File: src/rtl/mult_accum_stage_if.sv
// Signal bundle between multiplier-side issue logic, the accumulator stage and its consumer.
// out_sat exists only when MULT_ACC_SAT_EN is defined.
interface mult_accum_stage_if #(
  parameter int WIDTH     = 16,
  parameter int ACC_WIDTH = 40,
  parameter int COUNT_W   = 8
);
  logic                 in_valid;
  logic [WIDTH-1:0]     p_in;
  logic [COUNT_W-1:0]   frame_len;
  logic                 out_valid;
  logic                 out_ready;
  logic [ACC_WIDTH-1:0] out_sum;
  logic [COUNT_W-1:0]   out_count;
  logic                 overflow_err;
  logic                 busy;
`ifdef MULT_ACC_SAT_EN
  logic                 out_sat;

  modport master (
    output in_valid, p_in, frame_len, out_ready,
    input  out_valid, out_sum, out_count, overflow_err, busy, out_sat
  );

  modport slave (
    input  in_valid, p_in, frame_len, out_ready,
    output out_valid, out_sum, out_count, overflow_err, busy, out_sat
  );
`else
  modport master (
    output in_valid, p_in, frame_len, out_ready,
    input  out_valid, out_sum, out_count, overflow_err, busy
  );

  modport slave (
    input  in_valid, p_in, frame_len, out_ready,
    output out_valid, out_sum, out_count, overflow_err, busy
  );
`endif
endinterface

File: src/rtl/mult_accum_stage.sv
// Frames products from a fixed-latency multiplier, sums each frame and queues sums in a 2-deep FWFT FIFO.
// Define MULT_ACC_SAT_EN for a saturating accumulator with a per-entry out_sat flag.
module mult_accum_stage #(
  parameter int WIDTH     = 16,
  parameter int ACC_WIDTH = 40,
  parameter int LATENCY   = 3,
  parameter int COUNT_W   = 8
) (
  input logic               clk,
  input logic               rst,
  mult_accum_stage_if.slave bus
);

  typedef enum logic [0:0] {
    S_IDLE  = 1'b0,
    S_ACCUM = 1'b1
  } state_t;

`ifdef MULT_ACC_SAT_EN
  localparam int SUM_W   = ACC_WIDTH + 1;
  localparam int ENTRY_W = ACC_WIDTH + COUNT_W + 1;
`else
  localparam int SUM_W   = ACC_WIDTH;
  localparam int ENTRY_W = ACC_WIDTH + COUNT_W;
`endif

  state_t               r_state;
  logic [LATENCY-1:0]   r_vpipe;
  logic [ACC_WIDTH-1:0] r_acc;
  logic [COUNT_W-1:0]   r_cnt;
  logic [COUNT_W-1:0]   r_len;
  logic [ENTRY_W-1:0]   r_mem [2];
  logic                 r_wr_ptr;
  logic                 r_rd_ptr;
  logic [1:0]           r_fill;
  logic                 r_ovf;
`ifdef MULT_ACC_SAT_EN
  logic                 r_sat;
  logic                 w_sat_next;
`endif

  logic [WIDTH-1:0]     w_p;
  logic                 w_beat;
  logic [SUM_W-1:0]     w_sum;
  logic [ACC_WIDTH-1:0] w_acc_next;
  logic [COUNT_W:0]     w_cnt_next;
  logic [COUNT_W-1:0]   w_len_eff;
  logic [COUNT_W:0]     w_len_full;
  logic                 w_done;
  logic                 w_full;
  logic                 w_pop;
  logic                 w_wr;
  logic [ENTRY_W-1:0]   w_entry;
  logic [ENTRY_W-1:0]   w_head;

  // Next accumulator/count values and frame-completion detect for the current beat
  always_comb begin
    w_p        = bus.p_in;
    w_beat     = r_vpipe[LATENCY-1];
    w_sum      = SUM_W'(r_acc) + SUM_W'(w_p);
    // The frame length is latched on the first beat, so IDLE looks at the live input
    w_len_eff  = (r_state == S_IDLE) ? bus.frame_len : r_len;
    w_len_full = (w_len_eff == {COUNT_W{1'b0}}) ? {1'b1, {COUNT_W{1'b0}}} : {1'b0, w_len_eff};
    if (r_state == S_IDLE) begin
      w_acc_next = ACC_WIDTH'(w_p);
      w_cnt_next = {{COUNT_W{1'b0}}, 1'b1};
    end else begin
      w_acc_next = w_sum[ACC_WIDTH-1:0];
      w_cnt_next = {1'b0, r_cnt} + {{COUNT_W{1'b0}}, 1'b1};
    end
`ifdef MULT_ACC_SAT_EN
    if (r_state == S_IDLE) begin
      w_sat_next = 1'b0;
    end else if (r_sat || w_sum[ACC_WIDTH]) begin
      w_acc_next = {ACC_WIDTH{1'b1}};
      w_sat_next = 1'b1;
    end else begin
      w_sat_next = 1'b0;
    end
    w_entry = {w_sat_next, w_len_eff, w_acc_next};
`else
    w_entry = {w_len_eff, w_acc_next};
`endif
    w_done = w_beat && (w_cnt_next == w_len_full);
    w_full = (r_fill == 2'd2);
    w_pop  = (r_fill != 2'd0) && bus.out_ready;
    w_wr   = w_done && (!w_full || w_pop);
    w_head = r_mem[r_rd_ptr];
  end

  // Issue-valid delay line matching the multiplier latency
  always_ff @(posedge clk or posedge rst) begin
    if (rst) begin
      r_vpipe <= {LATENCY{1'b0}};
    end else begin
      r_vpipe <= (r_vpipe << 1) | LATENCY'(bus.in_valid);
    end
  end

  // Frame state machine and accumulator; state only moves on a beat
  always_ff @(posedge clk or posedge rst) begin
    if (rst) begin
      r_state <= S_IDLE;
      r_acc   <= {ACC_WIDTH{1'b0}};
      r_cnt   <= {COUNT_W{1'b0}};
      r_len   <= {COUNT_W{1'b0}};
`ifdef MULT_ACC_SAT_EN
      r_sat   <= 1'b0;
`endif
    end else if (w_beat) begin
      r_acc   <= w_acc_next;
      r_cnt   <= w_cnt_next[COUNT_W-1:0];
      r_len   <= w_len_eff;
      r_state <= w_done ? S_IDLE : S_ACCUM;
`ifdef MULT_ACC_SAT_EN
      r_sat   <= w_sat_next;
`endif
    end
  end

  // Two-entry result FIFO; a push into a full FIFO without a pop is dropped and flagged
  always_ff @(posedge clk or posedge rst) begin
    if (rst) begin
      r_mem[0] <= {ENTRY_W{1'b0}};
      r_mem[1] <= {ENTRY_W{1'b0}};
      r_wr_ptr <= 1'b0;
      r_rd_ptr <= 1'b0;
      r_fill   <= 2'd0;
      r_ovf    <= 1'b0;
    end else begin
      if (w_wr) begin
        r_mem[r_wr_ptr] <= w_entry;
        r_wr_ptr        <= ~r_wr_ptr;
      end
      if (w_pop) begin
        r_rd_ptr <= ~r_rd_ptr;
      end
      case ({w_wr, w_pop})
        2'b10:   r_fill <= r_fill + 2'd1;
        2'b01:   r_fill <= r_fill - 2'd1;
        default: r_fill <= r_fill;
      endcase
      if (w_done && w_full && !w_pop) begin
        r_ovf <= 1'b1;
      end
    end
  end

  assign bus.out_valid    = (r_fill != 2'd0);
  assign bus.out_sum      = w_head[ACC_WIDTH-1:0];
  assign bus.out_count    = w_head[ACC_WIDTH +: COUNT_W];
  assign bus.overflow_err = r_ovf;
  assign bus.busy         = (r_state == S_ACCUM) || (r_vpipe != {LATENCY{1'b0}});
`ifdef MULT_ACC_SAT_EN
  assign bus.out_sat      = w_head[ENTRY_W-1];
`endif

endmodule

File: src/flat_wrapper.sv
// flat-port wrapper written by rule: the top's interface ports become plain ports
module mult_accum_stage_flat 
#(
  parameter int WIDTH     = 16,
  parameter int ACC_WIDTH = 40,
  parameter int LATENCY   = 3,
  parameter int COUNT_W   = 8
)
  (clk, rst, bus_in_valid, bus_p_in, bus_frame_len, bus_out_ready, bus_out_valid, bus_out_sum, bus_out_count, bus_overflow_err, bus_busy);
  mult_accum_stage_if #(.WIDTH(WIDTH), .ACC_WIDTH(ACC_WIDTH), .COUNT_W(COUNT_W)) bus_i ();
  input logic clk;
  input logic rst;
  input wire logic [$bits(bus_i.in_valid)-1:0] bus_in_valid;
  input wire logic [$bits(bus_i.p_in)-1:0] bus_p_in;
  input wire logic [$bits(bus_i.frame_len)-1:0] bus_frame_len;
  input wire logic [$bits(bus_i.out_ready)-1:0] bus_out_ready;
  output wire logic [$bits(bus_i.out_valid)-1:0] bus_out_valid;
  output wire logic [$bits(bus_i.out_sum)-1:0] bus_out_sum;
  output wire logic [$bits(bus_i.out_count)-1:0] bus_out_count;
  output wire logic [$bits(bus_i.overflow_err)-1:0] bus_overflow_err;
  output wire logic [$bits(bus_i.busy)-1:0] bus_busy;
  assign bus_i.in_valid = bus_in_valid;
  assign bus_i.p_in = bus_p_in;
  assign bus_i.frame_len = bus_frame_len;
  assign bus_i.out_ready = bus_out_ready;
  assign bus_out_valid = bus_i.out_valid;
  assign bus_out_sum = bus_i.out_sum;
  assign bus_out_count = bus_i.out_count;
  assign bus_overflow_err = bus_i.overflow_err;
  assign bus_busy = bus_i.busy;
  mult_accum_stage #(.WIDTH(WIDTH), .ACC_WIDTH(ACC_WIDTH), .LATENCY(LATENCY), .COUNT_W(COUNT_W)) u_core (.clk(clk), .rst(rst), .bus(bus_i));
endmodule
File: config.mk
export PLATFORM = ihp-sg13g2
export DESIGN_NAME = mult_accum_stage_flat
export DESIGN_NICKNAME = d
export VERILOG_FILES = /design/src/rtl/mult_accum_stage_if.sv /design/src/rtl/mult_accum_stage.sv /design/src/flat_wrapper.sv
export SDC_FILE = /design/constraint.sdc
export NUM_CORES = 1
export LEC_CHECK = 0
export BUFFER_PORTS_ARGS = -buffer_cell sg13g2_buf_2
export CAP_MARGIN = 15
export CORE_ASPECT_RATIO = 0.8
export CORE_MARGIN = 20
export CORE_UTILIZATION = 45
export CTS_CLUSTER_DIAMETER = 40
export DETAILED_ROUTE_END_ITERATION = 12
export PLACE_DENSITY = 0.68
export SLEW_MARGIN = 20
export SYNTH_ARGS = -nofsm -noshare
export SYNTH_HDL_FRONTEND = slang
export SYNTH_SLANG_ARGS = --single-unit
File: constraint.sdc
create_clock -name clk -period 4.6 [get_ports clk]
set_input_delay 0.92 -clock clk [delete_from_list [all_inputs] [get_ports clk]]
set_output_delay 0.92 -clock clk [all_outputs]
set_load 0.01 [all_outputs]
# Word level (Yosys, flattened, before mapping)
# Index checks and enable logic that the tools add are counted.
# classes
addsub,4
order_cmp,3
n_eq_ne,4
n_mux,12
n_bitwise,5
reduce_logical,14
# op_table
op,count
$mux 48,4
$bwmux 96,1
$demux 48 s1,1
$add 40x16->40,1
$mux 40,1
$mux 9,2
$add 8x1->9 const B,1
$eq 9x9->1,1
$logic_not 8->1,1
$mux 8,1
$logic_and 1x1->1,6
$eq 2x2->1 const B,2
$ge 2x2->1 const B,2
$not 1->2,2
$pmux 2 s2,1
$reduce_bool 2->1,2
$or 3x1->3,1
$reduce_bool 3->1,1
$add 2x1->2 const B,1
$eq 2x1->1 const B,1
$logic_not 1->1,2
$logic_or 1x1->1,2
$lt 2x1->1 const B,1
$not 1->1,2
2 further kinds,2
# word_totals
reg_bits,161
in_bits,28
out_inout_bits,51

# Depth between registers and ports, before layout
# Gate-level depths: netlist (run 1).
# logic_depth
depth_word,8
mapped_depth,14

# Worst setup path before layout (run 1)
# Ideal clock, no wire load.
# synth_timing
path_kind,input port to flip-flop
startpoint,input port bus_p_in[3]
endpoint,register u_core.r_mem[79] in the netlist's numbering
arrival_ps,2219
slack_ps,2255
stages,11
n_path_buf,2
path_cell_list,nor2_1 -> or4_1 -> nand4_1 -> buf_4 -> a21oi_2 -> o21ai_1 -> a21oi_2 -> buf_8 -> nor4_2 -> mux2_1 -> o21ai_1
# synth_between
elab_chain_len,3
# synth_lines
item,line_no,rtl
"start, declared",flat_wrapper.sv:14,input wire logic [$bits(bus_i.p_in)-1:0] bus_p_in;
$add 40x16->40,mult_accum_stage.sv:60,w_sum = SUM_W'(r_acc) + SUM_W'(w_p);
$mux 40,mult_accum_stage.sv:64,if (r_state == S_IDLE) begin
$bwmux 96,mult_accum_stage.sv:132,r_mem[r_wr_ptr] <= w_entry;
"end signal, assigned by index",mult_accum_stage.sv:132,
"end, declared",mult_accum_stage.sv:32,logic [ENTRY_W-1:0] r_mem [2];
# No other way between the ends.
# A chain may end at the register's enable or synchronous reset.

# Final worst setup path (run 1)
# layout_timing
startpoint,input port bus_p_in[1]
endpoint,register u_core.r_acc[19]
# layout_between
elab_chain_len,2
# layout_lines
item,line_no,rtl
$add 40x16->40,mult_accum_stage.sv:60,
$mux 40,mult_accum_stage.sv:64,
"end signal, assigned",mult_accum_stage.sv:104,r_acc <= {ACC_WIDTH{1'b0}};
"end signal, assigned",mult_accum_stage.sv:111,r_acc <= w_acc_next;
"end, declared",mult_accum_stage.sv:29,logic [ACC_WIDTH-1:0] r_acc;
# No other way between the ends.

==> results.md, run 1 <==
- Final setup vio count: 0
- Antenna fix cells: 0
- Core Box Area: about 40000 µm²
- DRC violations left: 0
- Min-delay worst type: flop to flop
- CTS max path bufs: 3
- Largest family of logic cells by synthesized area: simple AND/OR/NAND/NOR gates
- Slowest stage delay, CP: 0.23 ns
- Global Route Usage Sum: 0.0783
- P_int: 4.00 mW
- WL/cell: 26.6 µm
- PD cells: roughly 280 nW/µm²
- Overflow after GRT: 0
- Reg-to-Reg End: u_core.r_mem[10]$_DFFE_PP0P_
- Worst setup margin: 1.94 ns
- Synth Flop Type: dfrbpq_1
- Cell family with most CP delay: compound AO/OA/AOI/OAI gates
- Net count after synthesis: 1190
- Flop2flop setup slack: 2.10 ns
- Setup WS pre-CTS: 1.58 ns
- N_taps: 0
- Yosys top cell by area: dfrbpq_1
- Vias per cell: 6.43
- Clock period minus worst slack: approximately 2.7 ns
- Clock transition at path regs: 0.03 ns
- F_max: 0.376 GHz
- HP Start: u_core.r_vpipe[1]$_DFF_PP0_
- Max-fanout violation count: 1
- Psw: 1.47 mW
- Top cells by count, synth: dfrbpq_1, nand2_1, o21ai_1, mux2_1, nand3_1
- CTS tree: built
- Sequential share of power: 0.458
- Outcome: finished, violations left
- Gpl congestion: roughly 0.48
- Vias in the first global route: between 8000 and 9000
- Max Cap Viol: 0
- WL final: 34.4 mm
- Fin. max-slew vios: 0
- VDD IR max: 4.74 mV
- Top cell type's share of synthesized area: 0.436
- WP buf/inv: 4
- Crit share post-route: 0.578
- Dpl cells: 1243
- Post-CTS Resized: 0
- Global-route wire length before repair: 54.9 mm
- Pin count of the biggest net entering global routing: 17
- Switching share of total power: 0.269
- Rel. slew slack: 0.793
- Io pins: between 70 and 80
- Tot Pwr: 5.47 mW
- Setup TNS: 0 ns
- Worst Setup End Kind: flop
- Synth area leaders: dfrbpq_1, o21ai_1, mux2_1
- Routed via count: 8312
- Crit-path cells: buf_2 > nor2_1 > or4_1 > nand4_1 > a21oi_2 > o21ai_1 > a21o_1 > buf_1 > buf_1 > buf_1 > nand3_1 > mux2_1 > a21o_1
- Launch point of the worst path: bus_p_in[1]
- Most numerous cell in the Yosys netlist: dfrbpq_1
- Synth Register Bits: roughly 160
- Fill count: 2243
- RSZ-0062 raised after global routing: no
- Clock Skews: 0.0168 ns
- Layout Cells excl Fill: 1293
- Number of port buffers: 78
- Drt first-iter violations: 384
- Most frequent CP cell: buf_1
- Starting Density: 0.466
- Timing endpoint of the critical path: u_core.r_acc[19]$_DFFE_PP0P_
- Core Util, Final: 0.508
- Reg2reg start: u_core.r_cnt[1]$_DFFE_PP0P_
- Fin. Hold Viols: 0
- Power share of the combinational group: 0.266
- Std-Cell Rows: 46
- Synthesized instance count: 1162
- Synth cell types: 38
- CP Class: input pin to flop
- Startpoint types: input pin
- Failing checks: max-fanout violations
- Die Y-Extent: 219 µm
- Compound-Gate Fraction of Synth Area: 0.145
- CTS H-Tree Depth: 5
- Share of cells above drive strength 1: 0.114
- Levels on crit path: 13
- Post-CTS setup buffer count: 0
- Crit path DAT: 2.92 ns
- Nets: 1322
- Worst-case reg-to-reg path depth: 11
- Post-Syn Area: 18100 µm²
- Layout area overhead: 9.21%
- Clock power frac: 0.275
- Die ar.: 58000 µm²
- Simple-gate share of the synthesized area: 0.222
- Yosys warning total: 1
- Critical path fanouts, max: 8
- Critical Path RT: 4.86 ns
- Clock root buffer master: buf_8
- Syn avg cell area: 15.6 µm²
- Initial antenna violation count: 0
- Post-synthesis sequential area ratio: 0.436
- Worst skew pair latency: 0.38 ns
- Die X: 264 µm
- Worst-margin pin slew: 0.520 ns
- Total CTS buffers: 49
- DP HPWL: 26.0 mm
- Post-route antenna net violation count: 0
- XOR/XNOR share of the synthesized area: 0.0297
- CTS Hold Buffers Added: 0
- Mux contribution to synthesized area: 0.0731
- Drt pass-1 iters: 4
- Leakage: 1310 nW
- Clk sinks: roughly 160
- Critical Path Slowest Stage Cell: a21o_1
## worst min path at each step
stage	slack, ns	depth (start not counted)	end
6_report	0.20	0	u_core.r_vpipe[2]$_DFF_PP0_
5_1_grt	0.21	0	u_core.r_vpipe[2]$_DFF_PP0_
4_1_cts	0.20	0	u_core.r_vpipe[2]$_DFF_PP0_
3_5_place_dp	0.19	0	u_core.r_vpipe[2]$_DFF_PP0_
3_3_place_gp	0.19	0	u_core.r_vpipe[2]$_DFF_PP0_
2_1_floorplan	0.19	0	u_core.r_vpipe[2]$_DFF_PP0_
## cell families (layout without fill, tap and decap cells)
family                 after synthesis  count (layout)
buffers and inverters              172             303
AO/OA/AOI/OAI                      269             269
XOR/XNOR                            37              37
multiplexers                        73              73
flip-flops                         161             161
AND/OR/NAND/NOR                    450             450
## routing by layer
layer   track usage  wire length, µm  part of all wire  vias to the layer above
Metal5            0               13           0.00038                        -
Metal2        0.180            17500              0.51                     3847
Metal4            0              324            0.0094                        4
Metal1            -                -                 -                     4371
Metal3        0.138            16500              0.48                       90
## layout by cell type, fill, tap and decap left out, types with 4 or more instances in the layout
cell	Yosys	final
a21o_1	33	33
o21ai_1	150	150
nand3_1	69	69
or3_1	4	4
buf_16	0	16
xnor2_1	28	28
dfrbpq_1	161	161
nor3_1	18	18
mux2_1	73	73
a21oi_2	4	4
nor2b_1	22	22
xor2_1	9	9
nor4_2	6	6
a21oi_1	65	65
buf_1	50	119
nand2_2	4	4
nand3b_1	10	10
buf_2	23	78
buf_8	24	33
and2_1	21	21
a22oi_1	14	14
nor2_1	53	53
or2_1	10	10
inv_1	55	56
and3_1	6	6
nand2b_1	14	14
nand2_1	153	153
nand4_1	32	32
nor4_1	16	16
## state kept, by name, indices dropped and copies added (netlist names)
name and count:
u_core.r_state 1, u_core.r_cnt 8, u_core.r_mem 96, u_core.r_wr_ptr 1
u_core.r_fill 2, u_core.r_acc 40, u_core.r_vpipe 3, u_core.r_len 8
u_core.bus.overflow_err 1, u_core.r_rd_ptr 1
## final cells by class
cell class	instances	area, µm²	area share
Multi-Input combinational cell	829	8500	0.430
Clock buffer	49	1500	0.0761
Clock inverter	1	5.44	0.000275
Sequential cell	161	7890	0.399
Timing Repair Buffer	197	1570	0.0795
Inverter	56	307	0.0155
## power groups by stage
| stage | Clock (mW) | Combinational, mW | Sequential, mW |
|---|---|---|---|
| final | 1.51 | 1.46 | 2.51 |
| after floorplan | 0 | 1.26 | 2.44 |
| after global routing | 1.58 | 1.62 | 2.53 |
| after CTS | 1.52 | 1.46 | 2.50 |
| after detailed placement | 0 | 1.45 | 2.52 |
| after global placement | 0 | 1.43 | 2.51 |
## per-stage QoR
| stage | hold slack, ns | area, µm² |
|---|---|---|
| 6_report | 0.204 | 19800 |
| 5_1_grt | 0.214 | 19800 |
| 4_1_cts | 0.203 | 19800 |
| 3_5_place_dp | 0.194 | 18300 |
| 3_3_place_gp | 0.195 | 18300 |
| 2_1_floorplan | 0.191 | 18100 |
No activity file was read; power rests on OpenSTA's default activity.
==> run 2: changes to the inputs <==
--- a/config.mk
+++ b/config.mk
@@ -12,7 +12,7 @@
 export CORE_UTILIZATION = 45
 export CTS_CLUSTER_DIAMETER = 40
 export DETAILED_ROUTE_END_ITERATION = 12
-export PLACE_DENSITY = 0.68
+export PLACE_DENSITY = 0.7
 export SLEW_MARGIN = 20
 export SYNTH_ARGS = -nofsm -noshare
 export SYNTH_HDL_FRONTEND = slang
==> constraint.sdc (replaced) <==
create_clock -name clk -period 2.4 [get_ports clk]
set_input_delay 0.48 -clock clk [delete_from_list [all_inputs] [get_ports clk]]
set_output_delay 0.48 -clock clk [all_outputs]
set_load 0.01 [all_outputs]
==> results.md, run 2 (same netlist as run 1, synthesis figures left out) <==
- Metal2 Use GR: 0.192 (+0.0123)
- CTS H-Tree Depth: 5 (unchanged)
- Hold Slack: 0.199 ns (-0.00515 ns)
- Global-route wire length before repair: 57.5 mm (+4.8%)
- Crit path DAT: 2.33 ns (-0.59 ns)
- Final setup vio count: 0 (unchanged)
- HP Start: u_core.r_vpipe[1]$_DFF_PP0_
- Post-CTS Resized: 0 (unchanged)
- Number of port buffers: 78 (unchanged)
- Clk sinks: 161 (unchanged)
- Reg with most FFs: u_core.r_mem
- DP HPWL: 26.6 mm (+2.3%)
- Layout Cells excl Fill: 1312 (+1.5%)
- Reg-to-Reg End: u_core.r_mem[15]$_DFFE_PP0P_
- Vias per cell: 6.47 (+0.65%)
- F_max: 0.476 GHz
- Clock Skews: 0.00640 ns (-0.0104 ns)
- Global Route Usage Sum: 0.0824 (+0.00405)
- Setup TNS: 0 ns (unchanged)
- Min-delay worst type: flop to flop
- Dpl cells: 1259 (+1.3%)
- Core Box Area: 38900 µm² (unchanged)
- Die X: 264 µm (unchanged)
- Max FFs per register: 96 (unchanged)
- CTS tree: built
- Levels on crit path: 11 (-2)
- Antenna fix cells: 0 (unchanged)
- Crit share post-route: 0.875
- Grt peak-use layer: Metal2
- RSZ-0062 raised after global routing: no
- Nets: 1341 (+1.4%)
- DRC violations left: 0 (unchanged)
- PD cells: 526 nW/µm² (+90%)
- Crit-path cells: and4_1 > xnor2_1 > nand3_1 > a221oi_1 > nand2b_2 > a21oi_1 > buf_1 > buf_1 > nor2b_1 > a21oi_1 > nand4_1
- Max-fanout violation count: 1 (unchanged)
- Critical path fanouts, max: 8 (unchanged)
- Failing checks: max-fanout violations
- Power share of the combinational group: 0.270 (+0.004)
- Routed via count: 8489 (+2.1%)
- Most frequent cells in the layout: dfrbpq_1, nand2_1, o21ai_1
- VDD IR max: 7.74 mV (+63%)
- Startpoint types: flop
- Hold Path Depth: 0 (unchanged)
- Rel. slew slack: 0.782 (-0.0105)
- Vias in the first global route: 8927 (+4.3%)
- Switching share of total power: 0.270 (+0.00145)
- Largest regs: u_core.r_mem: 96 flops, u_core.r_acc: 40 flops
- CTS max path bufs: 3 (unchanged)
- Metal3 GRT Util: 0.142 (+0.00407)
- Reg2reg start: u_core.r_cnt[2]$_DFFE_PP0P_
- Hold EP: u_core.r_vpipe[2]$_DFF_PP0_
- Slowest stage delay, CP: 0.27 ns (+0.04 ns)
- Clock transition at path regs: 0.03 ns (about the same)
- Routed wire length on Metal4: 670 µm (+110%)
- CP Class: flop to flop
- Overflow after GRT: 0 (unchanged)
- Clock power frac: 0.274 (about the same)
- Worst Setup End Kind: flop
- Psw: 2.85 mW (+94%)
- Initial antenna violation count: 0 (unchanged)
- Worst skew pair latency: 0.37 ns (about the same)
- Worst-case reg-to-reg path depth: 11 (unchanged)
- Fill count: 2227 (-0.71%)
- Worst-margin pin slew: 0.547 ns (+0.0264 ns)
- Pin count of the biggest net entering global routing: 17 (unchanged)
- Drt first-iter violations: 388 (+1.0%)
- Wl on Metal2: 18.1 mm (+3.3%)
- Commonest non-fill, non-tap cell in the layout: dfrbpq_1
- Leakage: 1300 nW (-0.78%)
- Reg area: 7890 µm² (unchanged)
- Clock root buffer master: buf_8
- Outcome: finished, violations left
- Io pins: 79 (unchanged)
- Flop2flop setup slack: 0.30 ns (-1.80 ns)
- WL final: 35.5 mm (+3.4%)
- Clock period minus worst slack: between 2 and 2.5 ns
- Std-Cell Rows: 46 (unchanged)
- Die ar.: 58000 µm² (unchanged)
- WP buf/inv: 2 (-2)
- Die Y-Extent: 219 µm (unchanged)
- Max Cap Viol: 0 (unchanged)
- Starting Density: 0.466 (unchanged)
- Sequential share of power: 0.456 (-0.002)
- P_int: 7.69 mW (+92%)
- Fin. max-slew vios: 0 (unchanged)
- Gpl congestion: 0.473 (-1.5%)
- Critical Path RT: 2.63 ns (-2.23 ns)
- WL/cell: 27.1 µm (+1.9%)
- Total CTS buffers: 49 (unchanged)
- Footprint of the multi-input gates: 8500 µm² (unchanged)
- Critical Path Slowest Stage Cell: and4_1
- Fin. Hold Viols: 0 (unchanged)
- WL Metal3: 16.8 mm (+1.5%)
- Drt pass-1 iters: 4 (unchanged)
- Cell family with most CP delay: simple AND/OR/NAND/NOR gates
- Post-route antenna net violation count: 0 (unchanged)
- Layout area overhead: 10.5%
- Share of cells above drive strength 1: 0.129 (+0.0143)
- N_taps: 0 (unchanged)
- GR Util Metal4: 0.000897 (+0.000897)
## run 2: cell count changes in the layout (fill, tap and decap cells not counted), sizes merged
cell  change
buf      +19
## run 2: worst reg2reg max path, stage by stage (launching register included)
cell and delay (ns):
dfrbpq_1 0.26, and4_1 0.27, xnor2_1 0.12, nand3_1 0.10
a221oi_1 0.20, nand2b_2 0.14, a21oi_1 0.18, buf_1 0.20
buf_1 0.21, nor2b_1 0.07, a21oi_1 0.08, nand4_1 0.13
## run 2: timing repair
item                                    CTS  global route
endpoints found under the setup margin    0             5
setup buffers                             0             3
hold buffers                              0             0
## run 2: area by class of cell
| class | instances | area share |
|---|---|---|
| Timing Repair Buffer | 216 | 0.0905 |
| Clock inverter | 1 | 0.000272 |
| Multi-Input combinational cell | 829 | 0.425 |
| Clock buffer | 49 | 0.0751 |
| Inverter | 56 | 0.0154 |
| Sequential cell | 161 | 0.394 |
## run 2: how the worst max path moves through the flow
stage | end | startpoint | slack, ns
after detailed placement | u_core.r_mem[32]$_DFFE_PP0P_ | bus_p_in[8] | 0.15
final | u_core.r_mem[15]$_DFFE_PP0P_ | u_core.r_cnt[2]$_DFFE_PP0P_ | 0.30
after global placement | u_core.r_mem[10]$_DFFE_PP0P_ | u_core.r_cnt[1]$_DFFE_PP0P_ | 0.23
after CTS | u_core.r_mem[15]$_DFFE_PP0P_ | u_core.r_cnt[1]$_DFFE_PP0P_ | 0.19
after floorplan | u_core.bus.overflow_err$_DFFE_PP0P_ | rst | 0.32
after global routing | u_core.r_mem[33]$_DFFE_PP0P_ | u_core.r_vpipe[2]$_DFF_PP0_ | 0.03
## run 2: layer usage
metal   share of wire  vias to the layer above
Metal2           0.51                     3965
Metal4          0.019                        0
Metal5              0                        -
Metal3           0.47                      119
Metal1              -                     4405
## run 2: stage by stage
stage	power (mW)	area (µm²)	utilization	worst slack, ns
after detailed placement	7.67	18500	0.475	0.152
after floorplan	7.05	18100	-	0.316
after CTS	10.6	20000	0.514	0.192
final	10.5	20000	0.515	0.299
after global placement	7.59	18500	0.475	0.228
after global routing	11.1	20000	0.515	0.0283
## run 2: power by group through the flow
stage | Clock (mW) | Sequential (mW) | Combinational (mW)
after global routing | 3.03 | 4.87 | 3.17
final | 2.88 | 4.81 | 2.84
after detailed placement | 0 | 4.83 | 2.83
after floorplan | 0 | 4.65 | 2.41
after global placement | 0 | 4.81 | 2.78
after CTS | 2.91 | 4.81 | 2.86
==> run 3: changes to the inputs <==
--- a/config.mk
+++ b/config.mk
@@ -7,12 +7,11 @@
 export LEC_CHECK = 0
 export BUFFER_PORTS_ARGS = -buffer_cell sg13g2_buf_2
 export CAP_MARGIN = 15
-export CORE_ASPECT_RATIO = 0.8
 export CORE_MARGIN = 20
-export CORE_UTILIZATION = 45
+export CORE_UTILIZATION = 55
 export CTS_CLUSTER_DIAMETER = 40
 export DETAILED_ROUTE_END_ITERATION = 12
-export PLACE_DENSITY = 0.7
+export PLACE_DENSITY = 0.83
 export SLEW_MARGIN = 20
 export SYNTH_ARGS = -nofsm -noshare
 export SYNTH_HDL_FRONTEND = slang
==> results.md, run 3 (same netlist as run 1, synthesis figures left out) <==
- Critical Path Slowest Stage Cell: dfrbpq_1
- Vias in the first global route: 8612 (-3.5%)
- CTS Hold Buffers Added: 0 (unchanged)
- Max-fanout violation count: 1 (unchanged)
- Die ar.: 49000 µm² (-15%)
- Io pins: 79 (unchanged)
- CTS tree: built
- Rel. slew slack: 0.798 (+0.0162)
- Startpoint types: flop
- Clock Skews: 0.0101 ns (+0.00375 ns)
- Number of port buffers: 78 (unchanged)
- Gpl congestion: 0.485 (+2.5%)
- F_max: 0.462 GHz (-3.0%)
- Die X: 221 µm (-16%)
- Clk sinks: 161 (unchanged)
- Tot Pwr: 10.5 mW (-0.11%)
- Worst skew pair latency: 0.37 ns (about the same)
- DRC violations left: 0 (unchanged)
- Outcome: finished, violations left
- DP HPWL: 26.2 mm (-1.5%)
- Failing checks: max-fanout violations
- Final setup vio count: 0 (unchanged)
- Most frequent cells in the layout: dfrbpq_1, nand2_1, o21ai_1
- VDD IR max: 12.5 mV (+61%)
- Die Y-Extent: 221 µm (+0.92%)
- Post-CTS setup buffer count: 0 (unchanged)
- Worst-margin pin slew: 0.506 ns (-0.0406 ns)
- Commonest non-fill, non-tap cell in the layout: dfrbpq_1
- Critical path fanouts, max: 8 (unchanged)
- Routed via count: 8772 (+3.3%)
- CTS H-Tree Depth: 5 (unchanged)
- Fin. max-slew vios: 0 (unchanged)
- Cell family with most CP delay: simple AND/OR/NAND/NOR gates
- WL final: 35.1 mm (-1.4%)
- Antenna fix cells: 0 (unchanged)
- Vias per cell: 6.68 (+3.3%)
- Leakage: 893 nW (-31%)
- Global-route wire length before repair: 56.4 mm (-2.0%)
- Overflow after GRT: 0 (unchanged)
- Max FFs per register: 96 (unchanged)
- Starting Density: 0.563 (+0.0977)
- Global Route Usage Sum: 0.0965 (+0.0141)
- Layout area overhead: 10.6% (about the same)
- Slowest stage delay, CP: 0.26 ns (about the same)
- Critical Path RT: 2.63 ns (about the same)
- Largest regs: u_core.r_mem: 96 flops, u_core.r_acc: 40 flops
- Reg with most FFs: u_core.r_mem
- Core Box Area: 32100 µm² (-17%)
- Fill count: 1606 (-28%)
- Min-delay worst type: input pin to flop
- CP Class: flop to flop
- Setup TNS: 0 ns (unchanged)
- WL/cell: 26.7 µm (-1.4%)
- Drt pass-1 iters: 5 (+1)
- Clock root buffer master: buf_8
- Initial antenna violation count: 0 (unchanged)
- Clock period minus worst slack: 2.17 ns (+0.0649 ns)
- Max Cap Viol: 0 (unchanged)
- Fin. Hold Viols: 0 (unchanged)
- Crit path DAT: 2.40 ns (+0.07 ns)
- CTS max path bufs: 3 (unchanged)
- Nets: 1342 (+0.075%)
- WP buf/inv: 3 (+1)
- Worst Setup End Kind: flop
- PD cells: 526 nW/µm² (-0.13%)
- Drt first-iter violations: 552 (+42%)
- Pin count of the biggest net entering global routing: 17 (unchanged)
- Crit-path cells: and4_1 > nand3_1 > mux2_1 > a22oi_1 > nand2b_2 > a21oi_1 > buf_8 > buf_2 > buf_1 > nand2_2 > o21ai_1
- Crit share post-route: 0.902 (+0.0270)
- Std-Cell Rows: 47 (+2.2%)
- Total CTS buffers: 49 (unchanged)
- RSZ-0062 raised after global routing: no
- Clock transition at path regs: 0.03 ns (about the same)
- N_taps: 0 (unchanged)
- Post-CTS Resized: 0 (unchanged)
- Share of cells above drive strength 1: 0.125 (-0.00391)
- Post-route antenna net violation count: 0 (unchanged)
[run 3: cell types whose count changed in the layout (fill, tap and decap cells not counted), sizes merged]
cell / previous run / this run
buf: 265 / 266
[run 3: routing by layer]
layer   up-vias  wire (µm)  global-route usage
Metal1     4414          -                   -
Metal5        -         60                   0
Metal2     4072      18200               0.249
Metal4        5       1800             0.00461
Metal3      281      15000               0.145
[run 3: report_power, final]
group	switching [mW]	internal [mW]	total [mW]
Combinational	1.57	1.28	2.85
Clock	0.888	1.98	2.86
Sequential	0.373	4.44	4.81
[run 3: layout make-up]
| cell class | instances | area (µm²) | share of cell area |
|---|---|---|---|
| multi-input cells | 829 | 8500 | 0.425 |
| repair buffers | 217 | 1820 | 0.0907 |
| flip-flops and latches | 161 | 7890 | 0.394 |
| clock inverters | 1 | 5.44 | 0.000272 |
| clock buffers | 49 | 1500 | 0.0751 |
| inverters | 56 | 308 | 0.0154 |
[run 3: path summary, 6_finish.rpt]
kind	from	endpoint	slack (ns)	cells after the start
setup reg to reg	u_core.r_cnt[2]$_DFFE_PP0P_	u_core.r_mem[26]$_DFFE_PP0P_	0.23	11
setup / recovery	u_core.r_cnt[2]$_DFFE_PP0P_	u_core.r_mem[26]$_DFFE_PP0P_	0.23	11
max in group asynchronous	rst	u_core.r_len[7]$_DFFE_PP0P_	1.37	5
min in group asynchronous	rst	u_core.r_acc[2]$_DFFE_PP0P_	0.42	2
hold / removal	bus_in_valid	u_core.r_vpipe[0]$_DFF_PP0_	0.20	1
hold reg to reg	u_core.r_vpipe[0]$_DFF_PP0_	u_core.r_vpipe[1]$_DFF_PP0_	0.21	0
[run 3: worst reg2reg max path: stages (launching register included)]
cell and delay, ns:
dfrbpq_1 0.26, and4_1 0.26, nand3_1 0.26, mux2_1 0.20, a22oi_1 0.06, nand2b_2 0.15
a21oi_1 0.14, buf_8 0.12, buf_2 0.12, buf_1 0.19, nand2_2 0.15, o21ai_1 0.12
[run 3: stage by stage]
step / worst slack, ns / cells / hold slack [ns] / instance area [µm²] / utilization
2_1_floorplan: 0.316 / 1162 / 0.191 / 18100 / -
3_3_place_gp: 0.279 / 1263 / 0.194 / 18500 / 0.576
3_5_place_dp: 0.180 / 1263 / 0.197 / 18500 / 0.576
4_1_cts: 0.267 / 1313 / 0.178 / 20000 / 0.623
5_1_grt: 0.0925 / 1313 / 0.165 / 20000 / 0.623
6_report: 0.234 / 1313 / 0.201 / 20000 / 0.623
